File: src/rtl/fsm_sort.sv
// Sequential bubble-sort engine: loads N unsigned elements on start and performs one
// compare/swap per clock, raising done when data_sorted holds the ascending result.
module fsm_sort #(
    parameter int N     = 6,
    parameter int WIDTH = 8
) (
    input  logic             clk,
    input  logic             rst,
    input  logic             start,
    input  logic [WIDTH-1:0] data_in [N],
    output logic             done,
    output logic [WIDTH-1:0] data_sorted [N]
);
    localparam int CW = $clog2(N);

    localparam logic [1:0] ST_IDLE = 2'd0;
    localparam logic [1:0] ST_SORT = 2'd1;
    localparam logic [1:0] ST_DONE = 2'd2;

    logic [1:0]       state_reg;
    logic             done_reg;
    logic [CW-1:0]    i_reg;
    logic [CW-1:0]    j_reg;
    logic [CW-1:0]    j_hi;
    logic [WIDTH-1:0] arr_reg  [N];
    logic [WIDTH-1:0] arr_next [N];
    logic             swap;
    logic             last_j;
    logic             last_i;

    assign j_hi = j_reg + CW'(1);
    // Strict compare keeps equal elements in their original order.
    assign swap   = arr_reg[j_reg] > arr_reg[j_hi];
    assign last_j = j_reg >= (CW'(N - 2) - i_reg);
    assign last_i = i_reg >= CW'(N - 2);

    generate
        for (genvar gi = 0; gi < N; gi++) begin : g_elem
            assign arr_next[gi] = (swap && (j_reg == CW'(gi))) ? arr_reg[j_hi]  :
                                  (swap && (j_hi  == CW'(gi))) ? arr_reg[j_reg] :
                                                                 arr_reg[gi];
            assign data_sorted[gi] = arr_reg[gi];
        end
    endgenerate

    assign done = done_reg;

    always_ff @(posedge clk) begin
        if (rst) begin
            state_reg <= ST_IDLE;
            done_reg  <= 1'b0;
            i_reg     <= '0;
            j_reg     <= '0;
            for (int k = 0; k < N; k++) begin
                arr_reg[k] <= '0;
            end
        end else begin
            case (state_reg)
                ST_IDLE, ST_DONE: begin
                    if (start) begin
                        arr_reg   <= data_in;
                        i_reg     <= '0;
                        j_reg     <= '0;
                        done_reg  <= 1'b0;
                        state_reg <= ST_SORT;
                    end
                end
                ST_SORT: begin
                    arr_reg <= arr_next;
                    if (!last_j) begin
                        j_reg <= j_reg + CW'(1);
                    end else if (!last_i) begin
                        i_reg <= i_reg + CW'(1);
                        j_reg <= '0;
                    end else begin
                        state_reg <= ST_DONE;
                        done_reg  <= 1'b1;
                    end
                end
                default: begin
                    state_reg <= ST_IDLE;
                    done_reg  <= 1'b0;
                end
            endcase
        end
    end
endmodule

File: config.mk
export PLATFORM = ihp-sg13g2
export DESIGN_NAME = fsm_sort
export DESIGN_NICKNAME = d
export VERILOG_FILES = /design/src/rtl/fsm_sort.sv
export SDC_FILE = /design/constraint.sdc
export NUM_CORES = 1
export LEC_CHECK = 0
export ABC_AREA = 1
export ABC_CLOCK_PERIOD_IN_PS = 4220
export BUFFER_PORTS_ARGS = -buffer_cell sg13g2_buf_2
export CORE_ASPECT_RATIO = 0.8
export CORE_MARGIN = 25
export CORE_UTILIZATION = 45
export CTS_CLUSTER_SIZE = 8
export DETAILED_ROUTE_END_ITERATION = 16
export PLACE_DENSITY_LB_ADDON = 0.2
export SLEW_MARGIN = 20
export SYNTH_ARGS = -nofsm -noshare
export SYNTH_HDL_FRONTEND = slang
export SYNTH_SLANG_ARGS = --single-unit
File: constraint.sdc
create_clock -name clk -period 4.22 [get_ports clk]
set_input_delay 0.422 -clock clk [delete_from_list [all_inputs] [get_ports clk]]
set_output_delay 0.422 -clock clk [all_outputs]
set_load 0.02 [all_outputs]
==> metrics.txt, run 1 <==
# TYPE chip_impl_metric gauge
chip_impl_metric{name="die-height",unit="um"} 179.5
chip_impl_metric{name="area_growth_syn_to_layout",unit="%"} 12.68
chip_impl_metric{name="detail_route.wl_per_cell",unit="um"} 24.86
chip_impl_info{name="min_to",value="state_reg[1]"} 1
chip_impl_metric{name="metal4WireLength",unit="um"} 1170
chip_impl_metric{name="die_area",unit="um^2"} 38020
chip_impl_metric{name="port_buffers",unit=""} 99
chip_impl_metric{name="post-route-drc-count",unit=""} 0
chip_impl_metric{name="postSynthRegisterBits",unit=""} 56
chip_impl_info{name="hold_class",value="reg -> reg"} 1
chip_impl_metric{name="crit_path_max_fanout",unit=""} 8
chip_impl_metric{name="worst_ep_arrival_time",unit="ns"} 3.33
chip_impl_metric{name="cts_hold_buffers",unit=""} 0
chip_impl_info{name="synth_top_area_cell",value="dfrbpq_1"} 1
chip_impl_metric{name="htree_levels",unit=""} 3
chip_impl_metric{name="drt_iter0_markers",unit=""} 307
chip_impl_metric{name="grt_pass1_wl",unit="um"} 38360
chip_impl_metric{name="insertedDiodeCount",unit=""} 0
chip_impl_metric{name="maximum_vdd_drop",unit="uV"} 7113
chip_impl_metric{name="fp.coreArea",unit="um^2"} 20120
chip_impl_metric{name="route.layer.metal2.wl",unit="um"} 11650
chip_impl_info{name="tritoncts",value="done"} 1
chip_impl_metric{name="route.antenna.remaining_nets",unit=""} 0
chip_impl_metric{name="cellLeakagePower",unit="uW"} 0.6193
chip_impl_metric{name="hpwlAfterDp",unit="um"} 21180
chip_impl_metric{name="max_ffs_per_register",unit=""} 48
chip_impl_metric{name="finClkSkew",unit="ns"} 0.005593
chip_impl_metric{name="nWellTaps",unit=""} 0
chip_impl_metric{name="layout.area.seq",unit="um^2"} 2743
chip_impl_info{name="regToRegStartpoint",value="j_reg[1]"} 1
chip_impl_metric{name="worst_setup_slack_after_layout",unit="ns"} 0.9598
chip_impl_info{name="layout.cells.most_common_list",value="248 x nand2_1, 134 x nor2_1, 99 x buf_2"} 1
chip_impl_metric{name="avgSynthCellArea",unit="um^2"} 11.24
chip_impl_metric{name="period_share",unit="%"} 77.26
chip_impl_info{name="hp-start",value="state_reg[1]"} 1
chip_impl_metric{name="clock_sinks",unit=""} 56
chip_impl_metric{name="insertion_delay",unit="ns"} 0.18
chip_impl_info{name="worst_setup_path_start_kind",value="flip-flop"} 1
chip_impl_info{name="grt_setup_unrepaired",value="no"} 1
chip_impl_metric{name="grt_overflow",unit=""} 0
chip_impl_metric{name="x_dimension_of_the_die",unit="um"} 211.9
chip_impl_metric{name="initial_antenna_violation_count",unit=""} 0
chip_impl_metric{name="clk_transition_reported_paths",unit="ns"} 0.03
chip_impl_metric{name="drv_fanout",unit=""} 0
chip_impl_metric{name="yosysTopAreaCellShare",unit="%"} 29.09
chip_impl_metric{name="timing.setup.tns",unit="ns"} 0
chip_impl_metric{name="setup_viol",unit=""} 0
chip_impl_metric{name="power-per-cell-area",unit="nW/um^2"} 219.9
chip_impl_metric{name="num_rows",unit=""} 33
chip_impl_metric{name="grt_use_total",unit="%"} 8.868
chip_impl_metric{name="wl_metal3",unit="um"} 12170
chip_impl_info{name="worstSetupEndpointType",value="flip-flop"} 1
chip_impl_metric{name="via_count_of_the_first_global_routing_pass",unit=""} 5684
chip_impl_metric{name="max_cap_violations",unit=""} 0
chip_impl_metric{name="synth_cells",unit=""} 839
chip_impl_metric{name="critical_path_required",unit="ns"} 4.29
chip_impl_metric{name="count_of_fill_cells_added_during_filler_insertion",unit=""} 1322
chip_impl_info{name="most_frequent_standard_cell_in_the_layout_excluding_fill_and_tap_cells",value="nand2_1"} 1
chip_impl_metric{name="slew_violations",unit=""} 0
chip_impl_metric{name="final_worst_path_period_need",unit="ns"} 3.260
chip_impl_metric{name="seq_area_frac_synth",unit="%"} 29.09
chip_impl_metric{name="nNetsFinal",unit=""} 1062
chip_impl_metric{name="pin_count_of_the_biggest_net_entering_global_routing",unit=""} 9
chip_impl_metric{name="ff2ff_path_depth",unit=""} 22
chip_impl_metric{name="numCtsBuffers",unit=""} 9
chip_impl_metric{name="yosysWarningCount",unit=""} 1
chip_impl_info{name="reg2reg_to",value="data_sorted[13]"} 1
chip_impl_metric{name="hold-worst-slack",unit="ns"} 0.3233
chip_impl_metric{name="place.gp.congestion",unit=""} 0.5362
chip_impl_metric{name="via_per_inst",unit=""} 5.603
chip_impl_metric{name="deepest_clock_path_buffer_count",unit=""} 2
chip_impl_metric{name="multi_input_comb_area",unit="um^2"} 5550
chip_impl_metric{name="synth_area",unit="um^2"} 9431
chip_impl_metric{name="tightest_slew",unit="ns"} 0.5377
chip_impl_info{name="clk_root_buffer_cell",value="buf_8"} 1
chip_impl_metric{name="drt_pass1_iterations",unit=""} 5
chip_impl_info{name="post_synth_main_area_contributors",value="dfrbpq_1 29%, nand2_1 19%, nor2_1 10%"} 1
chip_impl_metric{name="setup.reg_to_reg.worst_slack",unit="ns"} 0.96
chip_impl_metric{name="ctsResizeCount",unit=""} 0
chip_impl_metric{name="worstHoldPathCells",unit=""} 2
chip_impl_metric{name="pre_cts_ws",unit="ns"} 1.050
chip_impl_metric{name="vias",unit=""} 5653
chip_impl_info{name="run_status",value="finished, final reports clean"} 1
chip_impl_metric{name="drive_above_1_share",unit="%"} 17.15
chip_impl_metric{name="fmaxAchievable",unit="MHz"} 306.7
chip_impl_metric{name="postCtsSetupBuffers",unit=""} 0
chip_impl_metric{name="max_slew_margin",unit="%"} 78.56
chip_impl_metric{name="route.final.wire_length",unit="um"} 25080
chip_impl_metric{name="final_hold_viol_count",unit=""} 0
chip_impl_metric{name="initial_core_util",unit="%"} 46.88
chip_impl_info{name="worstSetupPathType",value="reg -> reg"} 1
chip_impl_metric{name="ports",unit=""} 100
chip_impl_metric{name="post_synth_num_cell_types",unit=""} 27
cells in the mapped netlist:
cell type,n
nor3_1,3
nand2_1,248
nand2b_1,12
nand3b_1,2
inv_8,1
nand3_1,53
xnor2_1,4
buf_2,7
o21ai_1,54
inv_4,3
nor2_1,134
dfrbpq_1,56
a21oi_1,52
nor2b_1,24
nor2_2,9
inv_2,3
nand4_1,19
a22oi_1,1
a21oi_2,7
buf_4,11
buf_16,2
nand2_2,29
buf_8,12
buf_1,17
inv_1,62
tiehi,1
nor2b_2,13
layer usage:
| layer | GRT usage, % | part of all wire (%) | up-vias |
|---|---|---|---|
| Metal1 | - | - | 2970 |
| Metal5 | 0 | 0.33 | - |
| Metal2 | 20.37 | 46 | 2519 |
| Metal4 | 0.07086 | 4.7 | 8 |
| Metal3 | 15.56 | 49 | 156 |
critical path: stages (launching register included):
cell	delay (ns)
dfrbpq_1	0.21
buf_1	0.19
nor2_2	0.18
buf_1	0.18
buf_1	0.17
nand2_1	0.08
o21ai_1	0.07
nor2_1	0.07
inv_1	0.05
nand2_1	0.17
nand2_1	0.12
nand2_1	0.10
nor2_2	0.07
nand2_1	0.05
nand2_1	0.05
nand2_2	0.06
a21oi_2	0.14
buf_1	0.20
nand3_1	0.38
nand3_1	0.40
nand2_2	0.10
nor2b_2	0.06
nor2_1	0.03
power by group:
| part | internal, uW | switching (uW) | total [uW] |
|---|---|---|---|
| Sequential | 861 | 65.8 | 927 |
| Clock | 157 | 131 | 288 |
| Combinational | 379 | 743 | 1120 |
cells by family after synthesis:
kind of cell | synth area share, %
AO/OA/AOI/OAI | 11.39
XOR/XNOR | 0.6156
buffers and inverters | 11.99
flip-flops | 29.09
other | 0.07695
AND/OR/NAND/NOR | 46.85
worst max path at each step:
stage | from | cells after the start | to
after floorplan | j_reg[1] | 20 | data_sorted[12]
after global placement | j_reg[1] | 22 | data_sorted[10]
after detailed placement | j_reg[1] | 22 | data_sorted[13]
after CTS | j_reg[1] | 22 | data_sorted[9]
after global routing | j_reg[1] | 22 | data_sorted[8]
final | j_reg[1] | 22 | data_sorted[13]
per-stage QoR:
stage / power, uW / area (um^2) / std cells / utilization, %
after floorplan: 1783 / 9830 / 894 / -
after global placement: 2031 / 10410 / 1000 / 51.77
after detailed placement: 2037 / 10410 / 1000 / 51.77
final: 2337 / 10630 / 1009 / 52.82
after global routing: 2498 / 10630 / 1009 / 52.82
after CTS: 2332 / 10630 / 1009 / 52.82
area by class of cell:
| class | instances | area share, % |
|---|---|---|
| Clock buffer | 9 | 1.998 |
| Inverter | 69 | 3.859 |
| Multi-Input combinational cell | 664 | 52.23 |
| Sequential cell | 56 | 25.82 |
| Tie cell | 56 | 3.824 |
| Timing Repair Buffer | 155 | 12.28 |
(Power assumes the default switching activity.)
==> run 2, diff against run 1 <==
ABC_CLOCK_PERIOD_IN_PS = 3250   (was 4220)
clock period = 3.25 ns   (was 4.22 ns; I/O delays follow)
==> metrics.txt, run 2 (synthesized netlist as in run 1, its figures left out) <==
# TYPE chip_impl_metric gauge
chip_impl_metric{name="x_dimension_of_the_die",unit="um"} 211.9
chip_impl_metric{name="num_rows",unit=""} 33
chip_impl_metric{name="pin_count_of_the_biggest_net_entering_global_routing",unit=""} 9
chip_impl_metric{name="route.layer.metal2.wl",unit="um"} 12150
chip_impl_metric{name="period_share",unit="%"} 89.23
chip_impl_info{name="tritoncts",value="done"} 1
chip_impl_metric{name="p_total",unit="uW"} 3050
chip_impl_metric{name="grt_use_total",unit="%"} 8.983
chip_impl_metric{name="fmaxAchievable",unit="MHz"} 344.8
chip_impl_metric{name="via_per_inst",unit=""} 5.552
chip_impl_metric{name="nNetsFinal",unit=""} 1062
chip_impl_info{name="worst_setup_path_start_kind",value="flip-flop"} 1
chip_impl_metric{name="drv_fanout",unit=""} 0
chip_impl_info{name="top_signal_layer_used",value="Metal5"} 1
chip_impl_metric{name="fp.coreArea",unit="um^2"} 20120
chip_impl_metric{name="metal4WireLength",unit="um"} 1111
chip_impl_metric{name="timing.setup.tns",unit="ns"} 0
chip_impl_info{name="crit_family",value="simple AND/OR/NAND/NOR gates"} 1
chip_impl_metric{name="port_buffers",unit=""} 99
chip_impl_metric{name="deepest_clock_path_buffer_count",unit=""} 2
chip_impl_metric{name="postCtsSetupBuffers",unit=""} 0
chip_impl_metric{name="nWellTaps",unit=""} 0
chip_impl_metric{name="die-height",unit="um"} 179.5
chip_impl_metric{name="area_growth_syn_to_layout",unit="%"} 12.68
chip_impl_metric{name="drive_above_1_share",unit="%"} 17.15
chip_impl_metric{name="grt_overflow",unit=""} 0
chip_impl_metric{name="drt_iter0_markers",unit=""} 281
chip_impl_info{name="worstSetupPathType",value="reg -> reg"} 1
chip_impl_metric{name="initial_antenna_violation_count",unit=""} 0
chip_impl_metric{name="initial_core_util",unit="%"} 46.88
chip_impl_metric{name="setup_viol",unit=""} 0
chip_impl_metric{name="max_slew_margin",unit="%"} 77.60
chip_impl_metric{name="insertedDiodeCount",unit=""} 0
chip_impl_info{name="layout.cells.most_common_list",value="248 x nand2_1, 134 x nor2_1, 99 x buf_2"} 1
chip_impl_metric{name="htree_levels",unit=""} 3
chip_impl_metric{name="tightest_slew",unit="ns"} 0.5617
chip_impl_metric{name="ctsResizeCount",unit=""} 0
chip_impl_metric{name="cts_hold_buffers",unit=""} 0
chip_impl_info{name="run_status",value="finished, final reports clean"} 1
chip_impl_metric{name="die_area",unit="um^2"} 38020
chip_impl_metric{name="grt_pass1_wl",unit="um"} 38610
chip_impl_metric{name="wl_metal3",unit="um"} 12160
chip_impl_metric{name="post-route-drc-count",unit=""} 0
chip_impl_metric{name="worst_path_largest_cell_delay",unit="ns"} 0.31
chip_impl_metric{name="hold-worst-slack",unit="ns"} 0.3392
chip_impl_metric{name="drt_pass1_iterations",unit=""} 4
chip_impl_metric{name="final_util",unit="%"} 52.82
chip_impl_info{name="worstSetupEndpointType",value="flip-flop"} 1
chip_impl_metric{name="max_cap_violations",unit=""} 0
chip_impl_info{name="worst_setup_path_startpoint",value="j_reg[0]"} 1
chip_impl_metric{name="critical_path_required",unit="ns"} 3.32
chip_impl_metric{name="max_ffs_per_register",unit=""} 48
chip_impl_metric{name="layout.area.seq",unit="um^2"} 2743
chip_impl_metric{name="ports",unit=""} 100
chip_impl_metric{name="clk_transition_reported_paths",unit="ns"} 0.03
chip_impl_metric{name="route.antenna.remaining_nets",unit=""} 0
chip_impl_info{name="hold_class",value="reg -> reg"} 1
chip_impl_info{name="cp_slowest_cell",value="nand3_1"} 1
chip_impl_metric{name="detail_route.wl_per_cell",unit="um"} 25.25
chip_impl_metric{name="multi_input_comb_area",unit="um^2"} 5550
chip_impl_metric{name="insertion_delay",unit="ns"} 0.18
chip_impl_metric{name="count_of_fill_cells_added_during_filler_insertion",unit=""} 1293
chip_impl_metric{name="power-per-cell-area",unit="nW/um^2"} 287.0
chip_impl_metric{name="crit_path_max_fanout",unit=""} 8
chip_impl_metric{name="numCtsBuffers",unit=""} 9
chip_impl_metric{name="finClkSkew",unit="ns"} 0.005191
chip_impl_metric{name="setup.reg_to_reg.worst_slack",unit="ns"} 0.35
chip_impl_metric{name="final_worst_path_period_need",unit="ns"} 2.900
chip_impl_metric{name="maximum_vdd_drop",unit="uV"} 5442
chip_impl_metric{name="hpwlAfterDp",unit="um"} 21440
chip_impl_metric{name="route.final.wire_length",unit="um"} 25480
chip_impl_metric{name="worst_setup_slack_after_layout",unit="ns"} 0.3501
chip_impl_metric{name="place.gp.congestion",unit=""} 0.5499
chip_impl_info{name="crit_path_cell_trace",value="nor2_2, buf_1, buf_1, nand2_1, nand2_1, nor2_1, inv_1, nand2_1, nand2_1, nand2_1, nor2_2, nand2_1, nand2_1, nand2_2, a21oi_2, buf_1, nand3_1, nand2_2, buf_1, nor2b_1, nor2_1"} 1
chip_impl_metric{name="vias",unit=""} 5602
chip_impl_metric{name="worst_ep_arrival_time",unit="ns"} 2.97
chip_impl_metric{name="clock_sinks",unit=""} 56
chip_impl_info{name="clk_root_buffer_cell",value="buf_8"} 1
chip_impl_info{name="most_frequent_standard_cell_in_the_layout_excluding_fill_and_tap_cells",value="nand2_1"} 1
chip_impl_info{name="hp-start",value="state_reg[1]"} 1
chip_impl_metric{name="pre_cts_ws",unit="ns"} 0.4054
chip_impl_metric{name="cellLeakagePower",unit="uW"} 0.6229
chip_impl_metric{name="critPathBufInv",unit=""} 5
chip_impl_info{name="regToRegStartpoint",value="j_reg[0]"} 1
chip_impl_metric{name="slew_violations",unit=""} 0
chip_impl_info{name="grt_setup_unrepaired",value="no"} 1
chip_impl_info{name="cp_common_cell",value="nand2_1"} 1
chip_impl_metric{name="final_hold_viol_count",unit=""} 0
chip_impl_metric{name="via_count_of_the_first_global_routing_pass",unit=""} 5810
## run 2: cell counts in the layout (fill, tap and decap cells not counted)
No cell type changed its count.
## run 2: path summary, 6_finish.rpt
check | endpoint | depth (start not counted)
worst max register to register | data_sorted[25] | 21
worst max-delay path | data_sorted[25] | 21
worst min-delay path | state_reg[1] | 2
worst min register to register | state_reg[1] | 2
## run 2: layout make-up
class / instances / share of cell area (%)
Inverter: 69 / 3.859
Sequential cell: 56 / 25.82
Multi-Input combinational cell: 664 / 52.23
Tie cell: 56 / 3.824
Clock buffer: 9 / 1.998
Timing Repair Buffer: 155 / 12.28
## run 2: through the flow
step / area, um^2 / std cells
finish: 10630 / 1009
global route: 10630 / 1009
detailed placement: 10410 / 1000
floorplan: 9830 / 894
CTS: 10630 / 1009
global placement: 10410 / 1000
## run 2: power breakdown
part | switching (uW) | internal, uW
Combinational | 974 | 491
Clock | 168 | 204
Sequential | 94.6 | 1120
## run 2: routing by layer
layer   vias up  GRT usage [%]
Metal1     2962              -
Metal2     2497          20.42
Metal3      137          15.55
Metal4        6         0.5669
Metal5        -              0
## run 2: worst register-to-register path: cells and delay by family (launching register included)
kind	cells	stage delay (ns)
AO/OA/AOI/OAI	1	0.14
buffers and inverters	5	0.83
flip-flops	1	0.27
AND/OR/NAND/NOR	15	1.55
==> run 3, diff against run 2 <==
CTS_BUF_LIST = sg13g2_buf_8   (was not set)
GPL_TIMING_DRIVEN = 0   (was not set)
==> metrics.txt, run 3 (synthesized netlist as in run 1, its figures left out) <==
# TYPE chip_impl_metric gauge
chip_impl_info{name="run_status",value="finished, final reports clean"} 1
chip_impl_metric{name="cellLeakagePower",unit="uW"} 0.5888
chip_impl_metric{name="worstHoldPathCells",unit=""} 2
chip_impl_metric{name="finClkSkew",unit="ns"} 0.005397
chip_impl_metric{name="timing.setup.tns",unit="ns"} 0
chip_impl_metric{name="clock_sinks",unit=""} 56
chip_impl_info{name="layout.cells.most_common_list",value="248 x nand2_1, 134 x nor2_1, 112 x buf_2"} 1
chip_impl_metric{name="max_slew_margin",unit="%"} 85.69
chip_impl_metric{name="maximum_vdd_drop",unit="uV"} 19640
chip_impl_metric{name="post-route-drc-count",unit=""} 0
chip_impl_metric{name="vias",unit=""} 5872
chip_impl_metric{name="worst_setup_slack_after_layout",unit="ns"} 0.2305
chip_impl_info{name="worstSetupEndpointType",value="flip-flop"} 1
chip_impl_info{name="reg2reg_to",value="data_sorted[15]"} 1
chip_impl_metric{name="multi_input_comb_area",unit="um^2"} 5550
chip_impl_metric{name="grt_use_total",unit="%"} 9.851
chip_impl_metric{name="num_rows",unit=""} 33
chip_impl_metric{name="crit_path_max_fanout",unit=""} 8
chip_impl_metric{name="drt_pass1_iterations",unit=""} 4
chip_impl_metric{name="worst_ep_arrival_time",unit="ns"} 3.09
chip_impl_metric{name="max_cap_violations",unit=""} 0
chip_impl_metric{name="initial_antenna_violation_count",unit=""} 0
chip_impl_metric{name="power-per-cell-area",unit="nW/um^2"} 287.8
chip_impl_metric{name="via_count_of_the_first_global_routing_pass",unit=""} 5830
chip_impl_metric{name="setup_viol",unit=""} 0
chip_impl_info{name="min_to",value="j_reg[1]"} 1
chip_impl_metric{name="initial_core_util",unit="%"} 46.88
chip_impl_metric{name="detail_route.wl_per_cell",unit="um"} 26.79
chip_impl_metric{name="via_per_inst",unit=""} 5.603
chip_impl_info{name="regToRegStartpoint",value="j_reg[0]"} 1
chip_impl_metric{name="setup.reg_to_reg.worst_slack",unit="ns"} 0.23
chip_impl_info{name="hold_class",value="in -> reg"} 1
chip_impl_metric{name="pin_count_of_the_biggest_net_entering_global_routing",unit=""} 9
chip_impl_metric{name="nWellTaps",unit=""} 0
chip_impl_metric{name="drt_iter0_markers",unit=""} 310
chip_impl_metric{name="area_growth_syn_to_layout",unit="%"} 19.74
chip_impl_info{name="hp-start",value="rst"} 1
chip_impl_metric{name="nNetsFinal",unit=""} 1101
chip_impl_metric{name="critical_path_required",unit="ns"} 3.32
chip_impl_metric{name="worst_path_largest_cell_delay",unit="ns"} 0.20
chip_impl_info{name="worst_setup_path_start_kind",value="flip-flop"} 1
chip_impl_metric{name="fmaxAchievable",unit="MHz"} 331.2
chip_impl_metric{name="numCtsBuffers",unit=""} 9
chip_impl_info{name="grt_setup_unrepaired",value="no"} 1
chip_impl_metric{name="period_share",unit="%"} 92.91
chip_impl_metric{name="final_cell_area",unit="um^2"} 11290
chip_impl_metric{name="insertedDiodeCount",unit=""} 0
chip_impl_metric{name="port_buffers",unit=""} 98
chip_impl_metric{name="pre_cts_ws",unit="ns"} -0.3254
chip_impl_metric{name="place_area",unit="um^2"} 11030
chip_impl_metric{name="layout.area.seq",unit="um^2"} 2743
chip_impl_metric{name="route.final.wire_length",unit="um"} 28080
chip_impl_metric{name="final_cell_count_no_fill",unit=""} 1048
chip_impl_metric{name="drv_fanout",unit=""} 0
chip_impl_metric{name="place.gp.congestion",unit=""} 0.5425
chip_impl_metric{name="htree_levels",unit=""} 3
chip_impl_metric{name="tightest_slew",unit="ns"} 0.3589
chip_impl_metric{name="die_area",unit="um^2"} 38020
chip_impl_metric{name="grt_overflow",unit=""} 0
chip_impl_metric{name="x_dimension_of_the_die",unit="um"} 211.9
chip_impl_info{name="tritoncts",value="done"} 1
chip_impl_metric{name="drive_above_1_share",unit="%"} 20.23
chip_impl_metric{name="deepest_clock_path_buffer_count",unit=""} 2
chip_impl_info{name="worstSetupPathType",value="reg -> reg"} 1
chip_impl_metric{name="die-height",unit="um"} 179.5
chip_impl_metric{name="max_ffs_per_register",unit=""} 48
chip_impl_metric{name="grt_pass1_wl",unit="um"} 41230
chip_impl_metric{name="place.detailed.instances",unit=""} 1035
chip_impl_info{name="clk_root_buffer_cell",value="buf_8"} 1
chip_impl_metric{name="ports",unit=""} 100
chip_impl_metric{name="hpwlAfterDp",unit="um"} 23450
chip_impl_metric{name="fp.coreArea",unit="um^2"} 20120
chip_impl_metric{name="ff2ff_path_depth",unit=""} 25
chip_impl_info{name="cp_slowest_cell",value="dfrbpq_1"} 1
chip_impl_metric{name="final_hold_viol_count",unit=""} 0
chip_impl_metric{name="p_total",unit="uW"} 3250
chip_impl_metric{name="route.antenna.remaining_nets",unit=""} 0
chip_impl_metric{name="count_of_fill_cells_added_during_filler_insertion",unit=""} 1280
chip_impl_metric{name="insertion_delay",unit="ns"} 0.19
chip_impl_metric{name="slew_violations",unit=""} 0
chip_impl_info{name="most_frequent_standard_cell_in_the_layout_excluding_fill_and_tap_cells",value="nand2_1"} 1
chip_impl_metric{name="final_worst_path_period_need",unit="ns"} 3.019
chip_impl_metric{name="clk_transition_reported_paths",unit="ns"} 0.04
-- run 3: cell type report --
class                      instances  area share (%)
tie                               56           3.599
timing repair buffer             145           11.07
multi-input combinational        664           49.15
clock buffer                       9           1.880
inverter                          69           3.631
sequential                        56           24.29
buffer                            49           6.379
-- run 3: worst max-delay path by stage --
stage / from / endpoint / slack, ns
3_5_place_dp: j_reg[0] / data_sorted[15] / -0.33
6_report: j_reg[0] / data_sorted[15] / 0.23
2_1_floorplan: j_reg[1] / data_sorted[12] / 1.32
5_1_grt: j_reg[2] / data_sorted[22] / 0.05
3_3_place_gp: j_reg[1] / data_sorted[42] / 0.97
4_1_cts: j_reg[0] / data_sorted[15] / 0.06
-- run 3: critical path: cells and delay by family (launching register included) --
kind            cells  cell delay, ns
simple gates        9            0.80
xor+xnor            2            0.25
compound gates      2            0.24
buf+inv            12            1.40
flops               1            0.20
-- run 3: timing repair --
item | in CTS | in global routing
gates resized for setup | 5 | 4
setup buffers | 0 | 4
hold buffers | 0 | 0
pin swaps | 0 | 2
setup endpoints to repair | 26 | 14
-- run 3: per-layer routing --
layer / vias to the layer above / track usage, % / wire, um
Metal2: 2580 / 22.45 / 12850
Metal5: - / 0 / 51
Metal3: 234 / 17.23 / 13530
Metal1: 3050 / - / -
Metal4: 8 / 0.3425 / 1644
-- run 3: report_power, final --
part	switching, uW	total (uW)	internal (uW)
combinational	1030	1660	627
sequential	83.8	1200	1120
clock	183	388	204
total	1300	3250	1950
-- run 3: metrics by stage --
step                hold WS, ns  utilization (%)
CTS                      0.2870            55.93
finish                   0.3007            56.13
floorplan                0.3077                -
detailed placement       0.3114            54.83
global route             0.2878            56.13
global placement         0.3109            53.28
